<file path="config.mk">
export PLATFORM = ihp-sg13g2
export DESIGN_NAME = program_loader
export DESIGN_NICKNAME = d
export VERILOG_FILES = /design/src/rtl/program_loader.sv
export SDC_FILE = /design/constraint.sdc
export NUM_CORES = 1
export LEC_CHECK = 0
export BUFFER_PORTS_ARGS = -buffer_cell sg13g2_buf_2
export CORE_UTILIZATION = 53
export CTS_CLUSTER_SIZE = 6
export DETAILED_ROUTE_END_ITERATION = 12
export PLACE_DENSITY = 0.82
export SLEW_MARGIN = 20
export SYNTH_ARGS = -nofsm -noshare
export SYNTH_HDL_FRONTEND = slang
export SYNTH_SLANG_ARGS = --single-unit
</file>
<file path="constraint.sdc">
create_clock -name clk -period 1.6 [get_ports clk]
set_clock_uncertainty 0.1 [all_clocks]
set_input_delay 0.08 -clock clk [delete_from_list [all_inputs] [get_ports clk]]
set_output_delay 0.08 -clock clk [all_outputs]
set_load 0.03 [all_outputs]
</file>
<file path="src/rtl/program_loader.sv">
// program_loader: receives a boot image over an 8N1 UART line (4-byte
// little-endian word count followed by that many little-endian words),
// writes each word into the instruction ROM write port, and holds the CPU
// in reset until the whole image is in place.
module program_loader #(
  parameter int CLKS_PER_BIT         = 868,
  parameter int ROM_ADDRESS_BITWIDTH = 10
) (
  input  logic                            clk,
  input  logic                            reset_n,
  input  logic                            uart_rx,
  output logic                            rom_wren,
  output logic [ROM_ADDRESS_BITWIDTH-1:0] rom_address,
  output logic [31:0]                     rom_write_data,
  output logic                            cpu_reset_n,
  output logic                            loading,
  output logic                            error
);

  localparam int CNT_W   = (CLKS_PER_BIT > 2) ? $clog2(CLKS_PER_BIT) : 1;
  localparam int REM_W   = ROM_ADDRESS_BITWIDTH - 1;

  localparam logic [CNT_W-1:0]                BIT_LAST  = CNT_W'(CLKS_PER_BIT - 1);
  localparam logic [CNT_W-1:0]                HALF_LAST = CNT_W'(CLKS_PER_BIT / 2 - 1);
  localparam logic [31:0]                     MAX_WORDS = 32'(1) << (ROM_ADDRESS_BITWIDTH - 2);
  localparam logic [REM_W-1:0]                REM_ONE   = REM_W'(1);
  localparam logic [ROM_ADDRESS_BITWIDTH-1:0] ADDR_STEP = ROM_ADDRESS_BITWIDTH'(4);

  typedef enum logic [1:0] {
    RX_IDLE,
    RX_START,
    RX_DATA,
    RX_STOP
  } rx_state_t;

  typedef enum logic [2:0] {
    RECV_LEN,
    RECV_DATA,
    WRITE,
    DONE,
    ERROR
  } state_t;

  // Synchronizer and edge-detect history; all idle-high.
  logic rx_meta;
  logic rx_sync;
  logic rx_prev;

  // Receiver state.
  rx_state_t        rx_state_q, rx_state_d;
  logic [CNT_W-1:0] rx_cnt_q,   rx_cnt_d;
  logic [2:0]       rx_bit_q,   rx_bit_d;
  logic [7:0]       rx_shift_q, rx_shift_d;
  logic             byte_valid;
  logic             frame_err;

  // Loader state.
  state_t                          state_q,     state_d;
  logic [31:0]                     word_q,      word_d;
  logic [1:0]                      byte_idx_q,  byte_idx_d;
  logic [ROM_ADDRESS_BITWIDTH-1:0] addr_q,      addr_d;
  logic [REM_W-1:0]                remaining_q, remaining_d;
  logic [31:0]                     word_ins;

  // Two-flop synchronizer plus one history flop for falling-edge detection.
  // NOTE: sequential state uses non-blocking assignments so every flop in the
  // chain samples the value its predecessor held before the edge.
  always_ff @(posedge clk or negedge reset_n) begin
    if (!reset_n) begin
      rx_meta <= 1'b1;
      rx_sync <= 1'b1;
      rx_prev <= 1'b1;
    end else begin
      rx_meta <= uart_rx;
      rx_sync <= rx_meta;
      rx_prev <= rx_sync;
    end
  end

  // Receiver state register.
  always_ff @(posedge clk or negedge reset_n) begin
    if (!reset_n) begin
      rx_state_q <= RX_IDLE;
      rx_cnt_q   <= '0;
      rx_bit_q   <= '0;
      rx_shift_q <= '0;
    end else begin
      rx_state_q <= rx_state_d;
      rx_cnt_q   <= rx_cnt_d;
      rx_bit_q   <= rx_bit_d;
      rx_shift_q <= rx_shift_d;
    end
  end

  // Receiver next state: half-bit start recheck, then mid-bit sampling.
  // NOTE: every signal driven here gets a default first so no path through
  // the case statement leaves one unassigned and infers a latch.
  always_comb begin
    rx_state_d = rx_state_q;
    rx_cnt_d   = rx_cnt_q;
    rx_bit_d   = rx_bit_q;
    rx_shift_d = rx_shift_q;
    byte_valid = 1'b0;
    frame_err  = 1'b0;
    case (rx_state_q)
      RX_IDLE: begin
        if (rx_prev && !rx_sync) begin
          rx_state_d = RX_START;
          rx_cnt_d   = '0;
        end
      end
      RX_START: begin
        if (rx_cnt_q == HALF_LAST) begin
          rx_cnt_d   = '0;
          rx_bit_d   = '0;
          // A line that is high again at mid-start was only a glitch.
          rx_state_d = rx_sync ? RX_IDLE : RX_DATA;
        end else begin
          rx_cnt_d = rx_cnt_q + 1'b1;
        end
      end
      RX_DATA: begin
        if (rx_cnt_q == BIT_LAST) begin
          rx_cnt_d   = '0;
          rx_shift_d = {rx_sync, rx_shift_q[7:1]};
          if (rx_bit_q == 3'd7) begin
            rx_state_d = RX_STOP;
          end else begin
            rx_bit_d = rx_bit_q + 1'b1;
          end
        end else begin
          rx_cnt_d = rx_cnt_q + 1'b1;
        end
      end
      RX_STOP: begin
        if (rx_cnt_q == BIT_LAST) begin
          rx_cnt_d   = '0;
          rx_state_d = RX_IDLE;
          byte_valid = rx_sync;
          frame_err  = !rx_sync;
        end else begin
          rx_cnt_d = rx_cnt_q + 1'b1;
        end
      end
      default: rx_state_d = RX_IDLE;
    endcase
  end

  // Current assembly word with the freshly received byte dropped into its lane.
  always_comb begin
    word_ins = word_q;
    word_ins[{byte_idx_q, 3'b000} +: 8] = rx_shift_q;
  end

  // Loader state register and datapath.
  always_ff @(posedge clk or negedge reset_n) begin
    if (!reset_n) begin
      state_q     <= RECV_LEN;
      word_q      <= '0;
      byte_idx_q  <= '0;
      addr_q      <= '0;
      remaining_q <= '0;
    end else begin
      state_q     <= state_d;
      word_q      <= word_d;
      byte_idx_q  <= byte_idx_d;
      addr_q      <= addr_d;
      remaining_q <= remaining_d;
    end
  end

  // Loader next state and status outputs.
  always_comb begin
    state_d     = state_q;
    word_d      = word_q;
    byte_idx_d  = byte_idx_q;
    addr_d      = addr_q;
    remaining_d = remaining_q;
    rom_wren    = 1'b0;
    cpu_reset_n = 1'b0;
    loading     = 1'b0;
    error       = 1'b0;
    case (state_q)
      RECV_LEN: begin
        loading = 1'b1;
        if (frame_err) begin
          state_d = ERROR;
        end else if (byte_valid) begin
          word_d     = word_ins;
          byte_idx_d = byte_idx_q + 1'b1;
          if (byte_idx_q == 2'd3) begin
            if (word_ins == '0) begin
              state_d = DONE;
            end else if (word_ins > MAX_WORDS) begin
              state_d = ERROR;
            end else begin
              state_d     = RECV_DATA;
              remaining_d = word_ins[REM_W-1:0];
            end
          end
        end
      end
      RECV_DATA: begin
        loading = 1'b1;
        if (frame_err) begin
          state_d = ERROR;
        end else if (byte_valid) begin
          word_d     = word_ins;
          byte_idx_d = byte_idx_q + 1'b1;
          if (byte_idx_q == 2'd3) begin
            state_d = WRITE;
          end
        end
      end
      WRITE: begin
        // Bytes are at least a frame apart, so this single cycle never
        // collides with a receiver event.
        loading     = 1'b1;
        rom_wren    = 1'b1;
        addr_d      = addr_q + ADDR_STEP;
        remaining_d = remaining_q - 1'b1;
        state_d     = (remaining_q == REM_ONE) ? DONE : RECV_DATA;
      end
      DONE: begin
        cpu_reset_n = 1'b1;
      end
      ERROR: begin
        error = 1'b1;
      end
      default: state_d = ERROR;
    endcase
  end

  assign rom_address    = addr_q;
  assign rom_write_data = word_q;

endmodule

</file>
==> impl_metrics.ini, run 1 <==
[critical_path]
startpoint_type = flop
worstPathMaxFanout = 7
end_kind = flop
critPathArrivalTime_ns = 1.76
cpMaxStageDelayCell = dfrbpq_2
r2r_slack_ns = -0.04
cp.depth = 10
critPathTopFamily = simple AND/OR/NAND/NOR gates
max_stage_delay_ns = 0.21
cp-startpoint = byte_idx_q[1]$_DFFE_PN0P_
r2r-start = byte_idx_q[1]$_DFFE_PN0P_
cp.required_ns = 1.72
path_buf_inv = 3
r2r_end = remaining_q[4]$_DFFE_PN0P_
crit_chain = buf_2, nand2b_1, buf_1, mux2_2, nand3_1, nand3_1, o21ai_1, and3_1, buf_8, mux2_1
crit_end = remaining_q[4]$_DFFE_PN0P_
r2r_cells = 10
cpMostUsedCell = nand3_1
critical_path_class = flop to flop

[final_layout]
design_area_um2 = 9080
layout_commonest_cell = buf_1
nets = 548
area_growth_pct = 18.6
diodes = 0
mostFrequentLayoutCells = buf_1, dfrbpq_1, mux2_1
layout-drive-gt1-share_pct = 16.8

[sta]
finalCriticalPeriod_ns = 1.64
fmax_ghz = 0.610
setup_viol = 7
relSlewSlack_pct = 87.9
period_share_pct = 102
rsz0062_at_grt = yes
final_max_slew_viol_count = 0
drv_fanout = 1
hold_violations = 0
timing.final.ws_setup_ns = -0.0393
tightest_slew_ns = 0.303

[grt]
grt_max_degree = 17
grt_overflow_total = 0
grt_pass1_vias = 3586
grt_use_total_pct = 8.76
grt_pass1_wl_mm = 23.7
antenna_found_initial = 0

[synth]
syn_inst = 421
syn_area_um2 = 7660
synth_comb_area_leader = simple AND/OR/NAND/NOR gates
synth_cell_types = 33
seq_area_frac_synth_pct = 51.2
synth_simple_gate_area_share_pct = 17.3
synth-main-ff-cell = dfrbpq_1
ys_seq_elements = 80
synth_compound_area_share_pct = 7.93
synthMuxAreaShare_pct = 13.7
ys_warn_count = 1
synthXorXnorAreaFrac_pct = 4.36
syn_avg_cell_area_um2 = 18.2

[detailed_routing]
wire_per_inst_um = 26.8
drtIter0Drc = 315
drcViolationCount = 0
ant_nets = 0
detailedRoute.firstPassIterationCount = 4
drt-total-wl_mm = 14.9
vias = 3490
vias_per_cell = 6.25

[clock_tree]
cts_buffers = 17
insertion_delay_ns = 0.34
cts_buffer_depth = 2
cts-root-buf = buf_4
cts_tree = built
cts.sinks = 80
cts_htree_levels = 4
clk_pin_slew_ns = 0.04

[outcome]
outcome = finished with violations
violations = fanout limit, setup timing

[floorplanning]
coreArea_um2 = 14000
tap_cells = 0
pin_count = 49
dieWidth_um = 155
start_util_pct = 54.7
die_y_um = 155
num_rows = 31
dieArea_um2 = 24100

[power_and_ir_drop]
p_total_mw = 4.56
power_frac_seq_pct = 61.8
pwr_density_cell_nw_per_um2 = 502
swShare_pct = 17.3
p_sw_mw = 0.789
share_comb_of_total_power_pct = 7.3
ir_drop_mv = 5.71
clkPwrFrac_pct = 30.9
internal_power_mw = 3.78
p_leak_nw = 364

[placed_design]
place.gp.congestion = 0.469
dpl_cell_area_um2 = 8400
port_buffers = 46
dp_hpwl_mm = 11.2

[worst_hold_path]
hold_path_class = flop to flop
hold_depth = 0

[flow_run]
drv_cap = 0
## how the worst min path moves through the flow
stage                       from                end
3_3_place_gp   rx_meta$_DFF_PN1_  rx_sync$_DFF_PN1_
2_1_floorplan            uart_rx  rx_meta$_DFF_PN1_
5_1_grt                  uart_rx  rx_meta$_DFF_PN1_
4_1_cts                  uart_rx  rx_meta$_DFF_PN1_
6_report       rx_meta$_DFF_PN1_  rx_sync$_DFF_PN1_
3_5_place_dp   rx_meta$_DFF_PN1_  rx_sync$_DFF_PN1_
## cells in the mapped netlist (all sizes together), types with 6 or more instances
cell type / instances / area share [%]
nand3: 15 / 1.8
nand2: 32 / 3.0
nor2b: 9 / 1.1
nand4: 10 / 1.4
a221oi: 6 / 1.1
buf: 33 / 4.3
dfrbpq: 80 / 51
mux2: 58 / 14
a21oi: 19 / 2.3
xor2: 7 / 1.3
inv: 16 / 1.2
a22oi: 7 / 0.99
o21ai: 23 / 2.7
nor2: 43 / 4.3
xnor2: 16 / 3.0
nand2b: 8 / 0.95
nor4: 9 / 1.3
nor3: 8 / 0.95
## logic make-up (layout without fill, tap and decap cells)
| kind of cell | count (synthesis) | in the layout |
|---|---|---|
| AOI/OAI and AO/OA | 60 | 60 |
| xor gates and xnor gates | 23 | 23 |
| buffers and inverters | 49 | 185 |
| DFF | 80 | 80 |
| muxes | 58 | 58 |
| other | 1 | 2 |
| and+or+nand+nor | 150 | 150 |
## area by class of cell
class	count	area (µm²)
tie	2	14.5
sequential	80	3920
inverter	16	88.9
clock buffer	32	501
timing repair buffer	137	1200
multi-input combinational	291	3360
fill	694	4920
## power by group through the flow
stage | logic [mW] | registers [mW] | clock network (mW)
2_1_floorplan | 0.210 | 2.85 | 0
3_3_place_gp | 0.315 | 2.85 | 0
3_5_place_dp | 0.321 | 2.85 | 0
4_1_cts | 0.330 | 2.82 | 1.43
5_1_grt | 0.372 | 2.82 | 1.52
6_report | 0.332 | 2.82 | 1.41
## through the flow
stage | hold WS [ns] | cells | utilization [%] | TNS [ns] | setup slack [ns]
6_report | 0.101 | 558 | 64.9 | -0.208 | -0.0393
5_1_grt | 0.0901 | 558 | 64.9 | -1.10 | -0.144
4_1_cts | 0.100 | 559 | 64.7 | 0 | 0.00230
3_5_place_dp | 0.0931 | 517 | 60.0 | -0.105 | -0.0302
3_3_place_gp | 0.0853 | 517 | 60.0 | 0 | 0.0509
2_1_floorplan | 0.0308 | 422 | - | 0 | 0.00299
## sequential cells by signal, indices dropped and copies added (netlist names)
signal and flops:
rom_write_data 32, rx_cnt_q 10, remaining_q 9, rom_address 8
rx_shift_q 8, rx_bit_q 3, state_q 3, byte_idx_q 2
rx_state_q 2, rx_meta 1, rx_prev 1, rx_sync 1
## metal layers
layer	global-route usage [%]	up-vias	wire [µm]
Metal5	0	-	0
Metal4	0.588	0	835
Metal3	12.3	128	5930
Metal2	23.5	1574	8180
Metal1	-	1788	-
## what timing repair did
| item | in CTS | in global routing |
|---|---|---|
| resized for setup | 11 | 5 |
| hold buffers | 2 | 0 |
| pin swaps | 6 | 12 |
| hold endpoints to repair | 3 | 0 |
| setup buffers | 8 | 2 |
| endpoints found under the setup margin | 8 | 42 |
## worst register-to-register path, stage delays in order (launching register included)
cell and delay (ns):
dfrbpq_2 0.21, buf_2 0.10, nand2b_1 0.09, buf_1 0.08, mux2_2 0.21, nand3_1 0.05
nand3_1 0.11, o21ai_1 0.15, and3_1 0.16, buf_8 0.09, mux2_1 0.16
Power figures use the tool's default switching activity.
==> run 2: changes to the inputs <==
--- a/config.mk
+++ b/config.mk
@@ -6,10 +6,12 @@
 export NUM_CORES = 1
 export LEC_CHECK = 0
 export BUFFER_PORTS_ARGS = -buffer_cell sg13g2_buf_2
-export CORE_UTILIZATION = 53
+export CELL_PAD_IN_SITES_DETAIL_PLACEMENT = 1
+export CELL_PAD_IN_SITES_GLOBAL_PLACEMENT = 2
+export CORE_UTILIZATION = 37
 export CTS_CLUSTER_SIZE = 6
 export DETAILED_ROUTE_END_ITERATION = 12
-export PLACE_DENSITY = 0.82
+export PLACE_DENSITY = 0.83
 export SLEW_MARGIN = 20
 export SYNTH_ARGS = -nofsm -noshare
 export SYNTH_HDL_FRONTEND = slang
==> run 2 against run 1 <==
Against the previous run:
- the run ends with fanout limit unresolved
- core utilization fell by 17 points
- global-route usage shrank 1.6 points
- clock power rose by 62%
- sequential share of layout area decreased by 2.0 points
- non-clock buffer count up 10
- combinational power rose by 3%
- wire length is 9.7% higher
- clock-buffer cell count is the same
- largest cell class unchanged
==> impl_metrics.ini, run 2 (synthesized netlist as in run 1, its figures left out) <==
[outcome]
outcome = finished with violations
violations = fanout limit

[flow_run]
drv_cap = 0

[placed_design]
dpl_cell_area_um2 = 8510
place.gp.congestion = 0.459
dp_hpwl_mm = 12.5
port_buffers = 46

[grt]
grt_pass1_wl_mm = 25.9
grt_overflow_total = 0
grt_max_degree = 17
grt_use_total_pct = 7.19
antenna_found_initial = 0
grt_pass1_vias = 3802

[final_layout]
design_area_um2 = 9520
area_growth_pct = 24.3
layout-drive-gt1-share_pct = 17.3
layout_commonest_cell = buf_1
largest_register_ffs = 32
regArea_um2 = 3920
nets = 558
diodes = 0
nFillCells = 1337
mostFrequentLayoutCells = buf_1, dfrbpq_1, mux2_1
multi_input_area_um2 = 3370

[critical_path]
critPathTopFamily = simple AND/OR/NAND/NOR gates
crit_chain = buf_8, nand2b_2, mux2_1, nand3_1, or4_1, o21ai_1, and3_1, buf_8, mux2_1
end_kind = flop
cp.required_ns = 1.68
worstPathMaxFanout = 7
critical_path_class = flop to flop
path_buf_inv = 2
startpoint_type = flop
critPathArrivalTime_ns = 1.66
max_stage_delay_ns = 0.20
cpMaxStageDelayCell = dfrbpq_2

[detailed_routing]
drtIter0Drc = 225
drcViolationCount = 0
vias_per_cell = 6.22
wl_metal2_mm = 9.20
ant_nets = 0
routed.top_layer = Metal4
detailedRoute.firstPassIterationCount = 4
drt-total-wl_mm = 16.4
wl_metal3_mm = 6.74
wl_metal4_um = 456
wire_per_inst_um = 28.9
vias = 3534

[sta]
tightest_slew_ns = 0.287
setup_viol = 0
drv_fanout = 1
hold_slack_ns = 0.0299
fmax_ghz = 0.632
rsz0062_at_grt = yes
relSlewSlack_pct = 88.5
period_share_pct = 98.9
hold_violations = 0
final_max_slew_viol_count = 0
finalCriticalPeriod_ns = 1.58

[power_and_ir_drop]
clkPwrFrac_pct = 42.0
share_comb_of_total_power_pct = 6.3
p_leak_nw = 671
pwr_density_cell_nw_per_um2 = 573
internal_power_mw = 4.52
power_frac_seq_pct = 51.7
swShare_pct = 17.1
ir_drop_mv = 8.37
p_sw_mw = 0.934

[clock_tree]
cts.sinks = 80
cts_tree = built
clk_pin_slew_ns = 0.03
cts_buffer_depth = 2
cts-root-buf = buf_8
cts_buffers = 17
insertion_delay_ns = 0.30
cts_htree_levels = 4

[floorplanning]
dieArea_um2 = 32000
pin_count = 49
die_y_um = 179
start_util_pct = 38.2
coreArea_um2 = 20100
num_rows = 37
tap_cells = 0
dieWidth_um = 179

[worst_hold_path]
hold_path_class = input pin to asynchronous set/reset pin
-- run 2: cell count changes in the layout (fill, tap and decap cells not counted), moves of 2 or more --
cell / delta
nor2b_2: +2
buf_16: +16
buf_8: -14
buf_4: -2
buf_1: +10
nor2b_1: -2
-- run 2: worst paths after layout --
check,slack [ns],end,cells after the start,startpoint
worst max-delay path,0.02,remaining_q[4]$_DFFE_PN0P_,9,byte_idx_q[1]$_DFFE_PN0P_
worst max register to register,0.02,remaining_q[4]$_DFFE_PN0P_,9,byte_idx_q[1]$_DFFE_PN0P_
worst min-delay path,0.03,rx_prev$_DFF_PN1_,2,reset_n
max in group asynchronous,0.99,rx_state_q[1]$_DFFE_PN0P_,3,reset_n
worst min register to register,0.09,rx_sync$_DFF_PN1_,0,rx_meta$_DFF_PN1_
min in group clk,0.09,rx_sync$_DFF_PN1_,0,rx_meta$_DFF_PN1_
-- run 2: metrics by stage --
stage	setup TNS (ns)	utilization (%)	setup WS [ns]	power, mW	cells
after floorplan	0	-	0.00299	3.06	422
after global placement	0	42.4	0.0250	3.17	531
after detailed placement	-0.252	42.4	-0.0393	3.19	531
after CTS	-0.000364	47.0	-0.000364	5.49	565
after global routing	-0.536	47.4	-0.0728	5.62	568
final	0	47.4	0.0173	5.46	568
-- run 2: metal layers --
| layer | vias up | track usage, % |
|---|---|---|
| Metal3 | 67 | 10.8 |
| Metal5 | - | 0 |
| Metal2 | 1661 | 18.8 |
| Metal1 | 1806 | - |
| Metal4 | 0 | 0.0141 |
-- run 2: timing repair --
item,CTS,global route
resized for setup,6,15
endpoints found under the setup margin,10,38
setup buffers,1,4
endpoints found under the hold margin,1,0
pin swaps,3,11
hold buffers,1,0
-- run 2: power groups by stage --
stage               registers, mW  logic, mW  clock network, mW
floorplan                    2.85      0.210                  0
global placement             2.85      0.328                  0
detailed placement           2.85      0.337                  0
CTS                          2.82      0.343               2.33
global route                 2.83      0.388               2.41
finish                       2.82      0.342               2.29
-- run 2: final cells by class --
cell class	count	area share, %
Clock buffer	32	9.01
Sequential cell	80	41.2
Tie cell	2	0.152
Inverter	16	0.934
Multi-Input combinational cell	291	35.4
Timing Repair Buffer	147	13.4
==> run 3: changes to the inputs <==
--- a/config.mk
+++ b/config.mk
@@ -8,6 +8,7 @@
 export BUFFER_PORTS_ARGS = -buffer_cell sg13g2_buf_2
 export CELL_PAD_IN_SITES_DETAIL_PLACEMENT = 1
 export CELL_PAD_IN_SITES_GLOBAL_PLACEMENT = 2
+export CORE_ASPECT_RATIO = 0.7
 export CORE_UTILIZATION = 37
 export CTS_CLUSTER_SIZE = 6
 export DETAILED_ROUTE_END_ITERATION = 12
==> run 3 against run 2 <==
Against the previous run:
- the flow finishes with violations (fanout limit, setup timing)
- final area is 0.90% higher
- maximum frequency is 11% lower
- global-route usage is 0.34 points higher
- critical path depth stayed put
- register-to-register slack worse by 0.19 ns
- clock-buffer cell count stayed put
- first-iteration DRC count is 29% lower
- largest power group unchanged
==> impl_metrics.ini, run 3 (synthesized netlist as in run 1, its figures left out) <==
[power_and_ir_drop]
ir_drop_mv = 8.45
pwr_density_cell_nw_per_um2 = 569
share_comb_of_total_power_pct = 6.4
clkPwrFrac_pct = 41.8
p_total_mw = 5.47
p_sw_mw = 0.943
internal_power_mw = 4.52
swShare_pct = 17.2
power_frac_seq_pct = 51.8
p_leak_nw = 660

[sta]
relSlewSlack_pct = 87.4
tightest_slew_ns = 0.317
setup_viol = 11
drv_fanout = 1
hold_violations = 0
fin_tns_setup_ns = -1.27
rsz0062_at_grt = yes
timing.final.ws_setup_ns = -0.175
finalCriticalPeriod_ns = 1.77
hold_slack_ns = 0.0989
period_share_pct = 111
fmax_ghz = 0.564
final_max_slew_viol_count = 0

[critical_path]
startpoint_type = flop
cp.depth = 9
crit_end = remaining_q[3]$_DFFE_PN0P_
critical_path_class = flop to flop
max_stage_delay_ns = 0.27
worstPathMaxFanout = 7
r2r-start = byte_idx_q[0]$_DFFE_PN0P_
critPathArrivalTime_ns = 1.84
cp-startpoint = byte_idx_q[0]$_DFFE_PN0P_
critPathTopFamily = simple AND/OR/NAND/NOR gates
path_buf_inv = 2
r2r_cells = 9
cpMostUsedCell = nand3_1
r2r_end = remaining_q[3]$_DFFE_PN0P_
cp.required_ns = 1.67
end_kind = flop
crit_chain = buf_1, nor2_2, buf_2, nand4_1, nand3_1, nand3_1, o21ai_1, and3_2, mux2_1
r2r_slack_ns = -0.17
cpMaxStageDelayCell = and3_2

[final_layout]
mostFrequentLayoutCells = buf_1, dfrbpq_1, mux2_1
layout-drive-gt1-share_pct = 17.3
layout_commonest_cell = buf_1
nets = 575
area_growth_pct = 25.4
final_util_pct = 47.9
nFillCells = 1354
diodes = 0
largest_register_ffs = 32
multi_input_area_um2 = 3370
fin_cells = 585
design_area_um2 = 9610
regArea_um2 = 3920

[placed_design]
place.gp.congestion = 0.487
port_buffers = 46
dp_hpwl_mm = 13.2
dp_slack_ns = -0.234
dpl_cell_area_um2 = 8580
placed_cells = 543

[worst_hold_path]
hold_path_class = flop to flop
hold_depth = 0

[detailed_routing]
wire_per_inst_um = 29.9
vias_per_cell = 6.18
drcViolationCount = 0
vias = 3618
drtIter0Drc = 159
ant_nets = 0
drt-total-wl_mm = 17.5
detailedRoute.firstPassIterationCount = 5

[floorplanning]
pin_count = 49
start_util_pct = 38.1
coreArea_um2 = 20100
num_rows = 31
dieWidth_um = 207
tap_cells = 0
die_y_um = 155
dieArea_um2 = 32200

[clock_tree]
cts_htree_levels = 4
cts-root-buf = buf_8
cts_buffer_depth = 2
insertion_delay_ns = 0.30
cts_buffers = 17
cts.sinks = 80
clk_pin_slew_ns = 0.03
cts_tree = built

[grt]
grt_max_degree = 17
grt_pass1_wl_mm = 27.2
grt_use_total_pct = 7.53
antenna_found_initial = 0
grt_overflow_total = 0
grt_pass1_vias = 3880

[outcome]
outcome = finished with violations
violations = fanout limit, setup timing

[flow_run]
drv_cap = 0
## run 3: area by class of cell
class	instances	area share [%]
timing repair buffer	164	14.1
inverter	16	0.925
tie	2	0.151
sequential	80	40.8
clock buffer	32	8.93
multi-input combinational	291	35.1
## run 3: power by group through the flow
stage / clock (mW) / combinational, mW / sequential (mW)
floorplan: 0 / 0.210 / 2.85
global placement: 0 / 0.318 / 2.85
detailed placement: 0 / 0.330 / 2.85
CTS: 2.32 / 0.343 / 2.83
global route: 2.41 / 0.390 / 2.84
finish: 2.29 / 0.349 / 2.83
## run 3: worst min path at each step
stage                      start           endpoint  slack [ns]
6_report       rx_meta$_DFF_PN1_  rx_sync$_DFF_PN1_         0.1
5_1_grt        rx_meta$_DFF_PN1_  rx_sync$_DFF_PN1_        0.10
4_1_cts        rx_meta$_DFF_PN1_  rx_sync$_DFF_PN1_        0.10
2_1_floorplan            uart_rx  rx_meta$_DFF_PN1_        0.03
3_5_place_dp             uart_rx  rx_meta$_DFF_PN1_        0.09
3_3_place_gp   rx_meta$_DFF_PN1_  rx_sync$_DFF_PN1_        0.08
## run 3: timing repair
action                                  4_1_cts  5_1_grt
endpoints found under the hold margin         2        0
pin swaps                                    11        8
setup buffers                                 6        3
resized for setup                             7       15
hold buffers                                  2        0
endpoints found under the setup margin       31       45
## run 3: metal layers
metal | part of all wire [%] | wire, µm | track usage (%) | up-vias
Metal1 | - | - | - | 1843
Metal3 | 45 | 7880 | 12.1 | 58
Metal4 | 1.5 | 254 | 0.0556 | 0
Metal2 | 53 | 9360 | 18.6 | 1717
Metal5 | 0 | 0 | 0 | -
## run 3: worst register-to-register path, delay by kind of cell (launching register included)
| family | cells | stage delay (ns) |
|---|---|---|
| mux | 1 | 0.20 |
| buf+inv | 2 | 0.22 |
| flops | 1 | 0.22 |
| compound gates | 1 | 0.18 |
| simple gates | 5 | 0.74 |
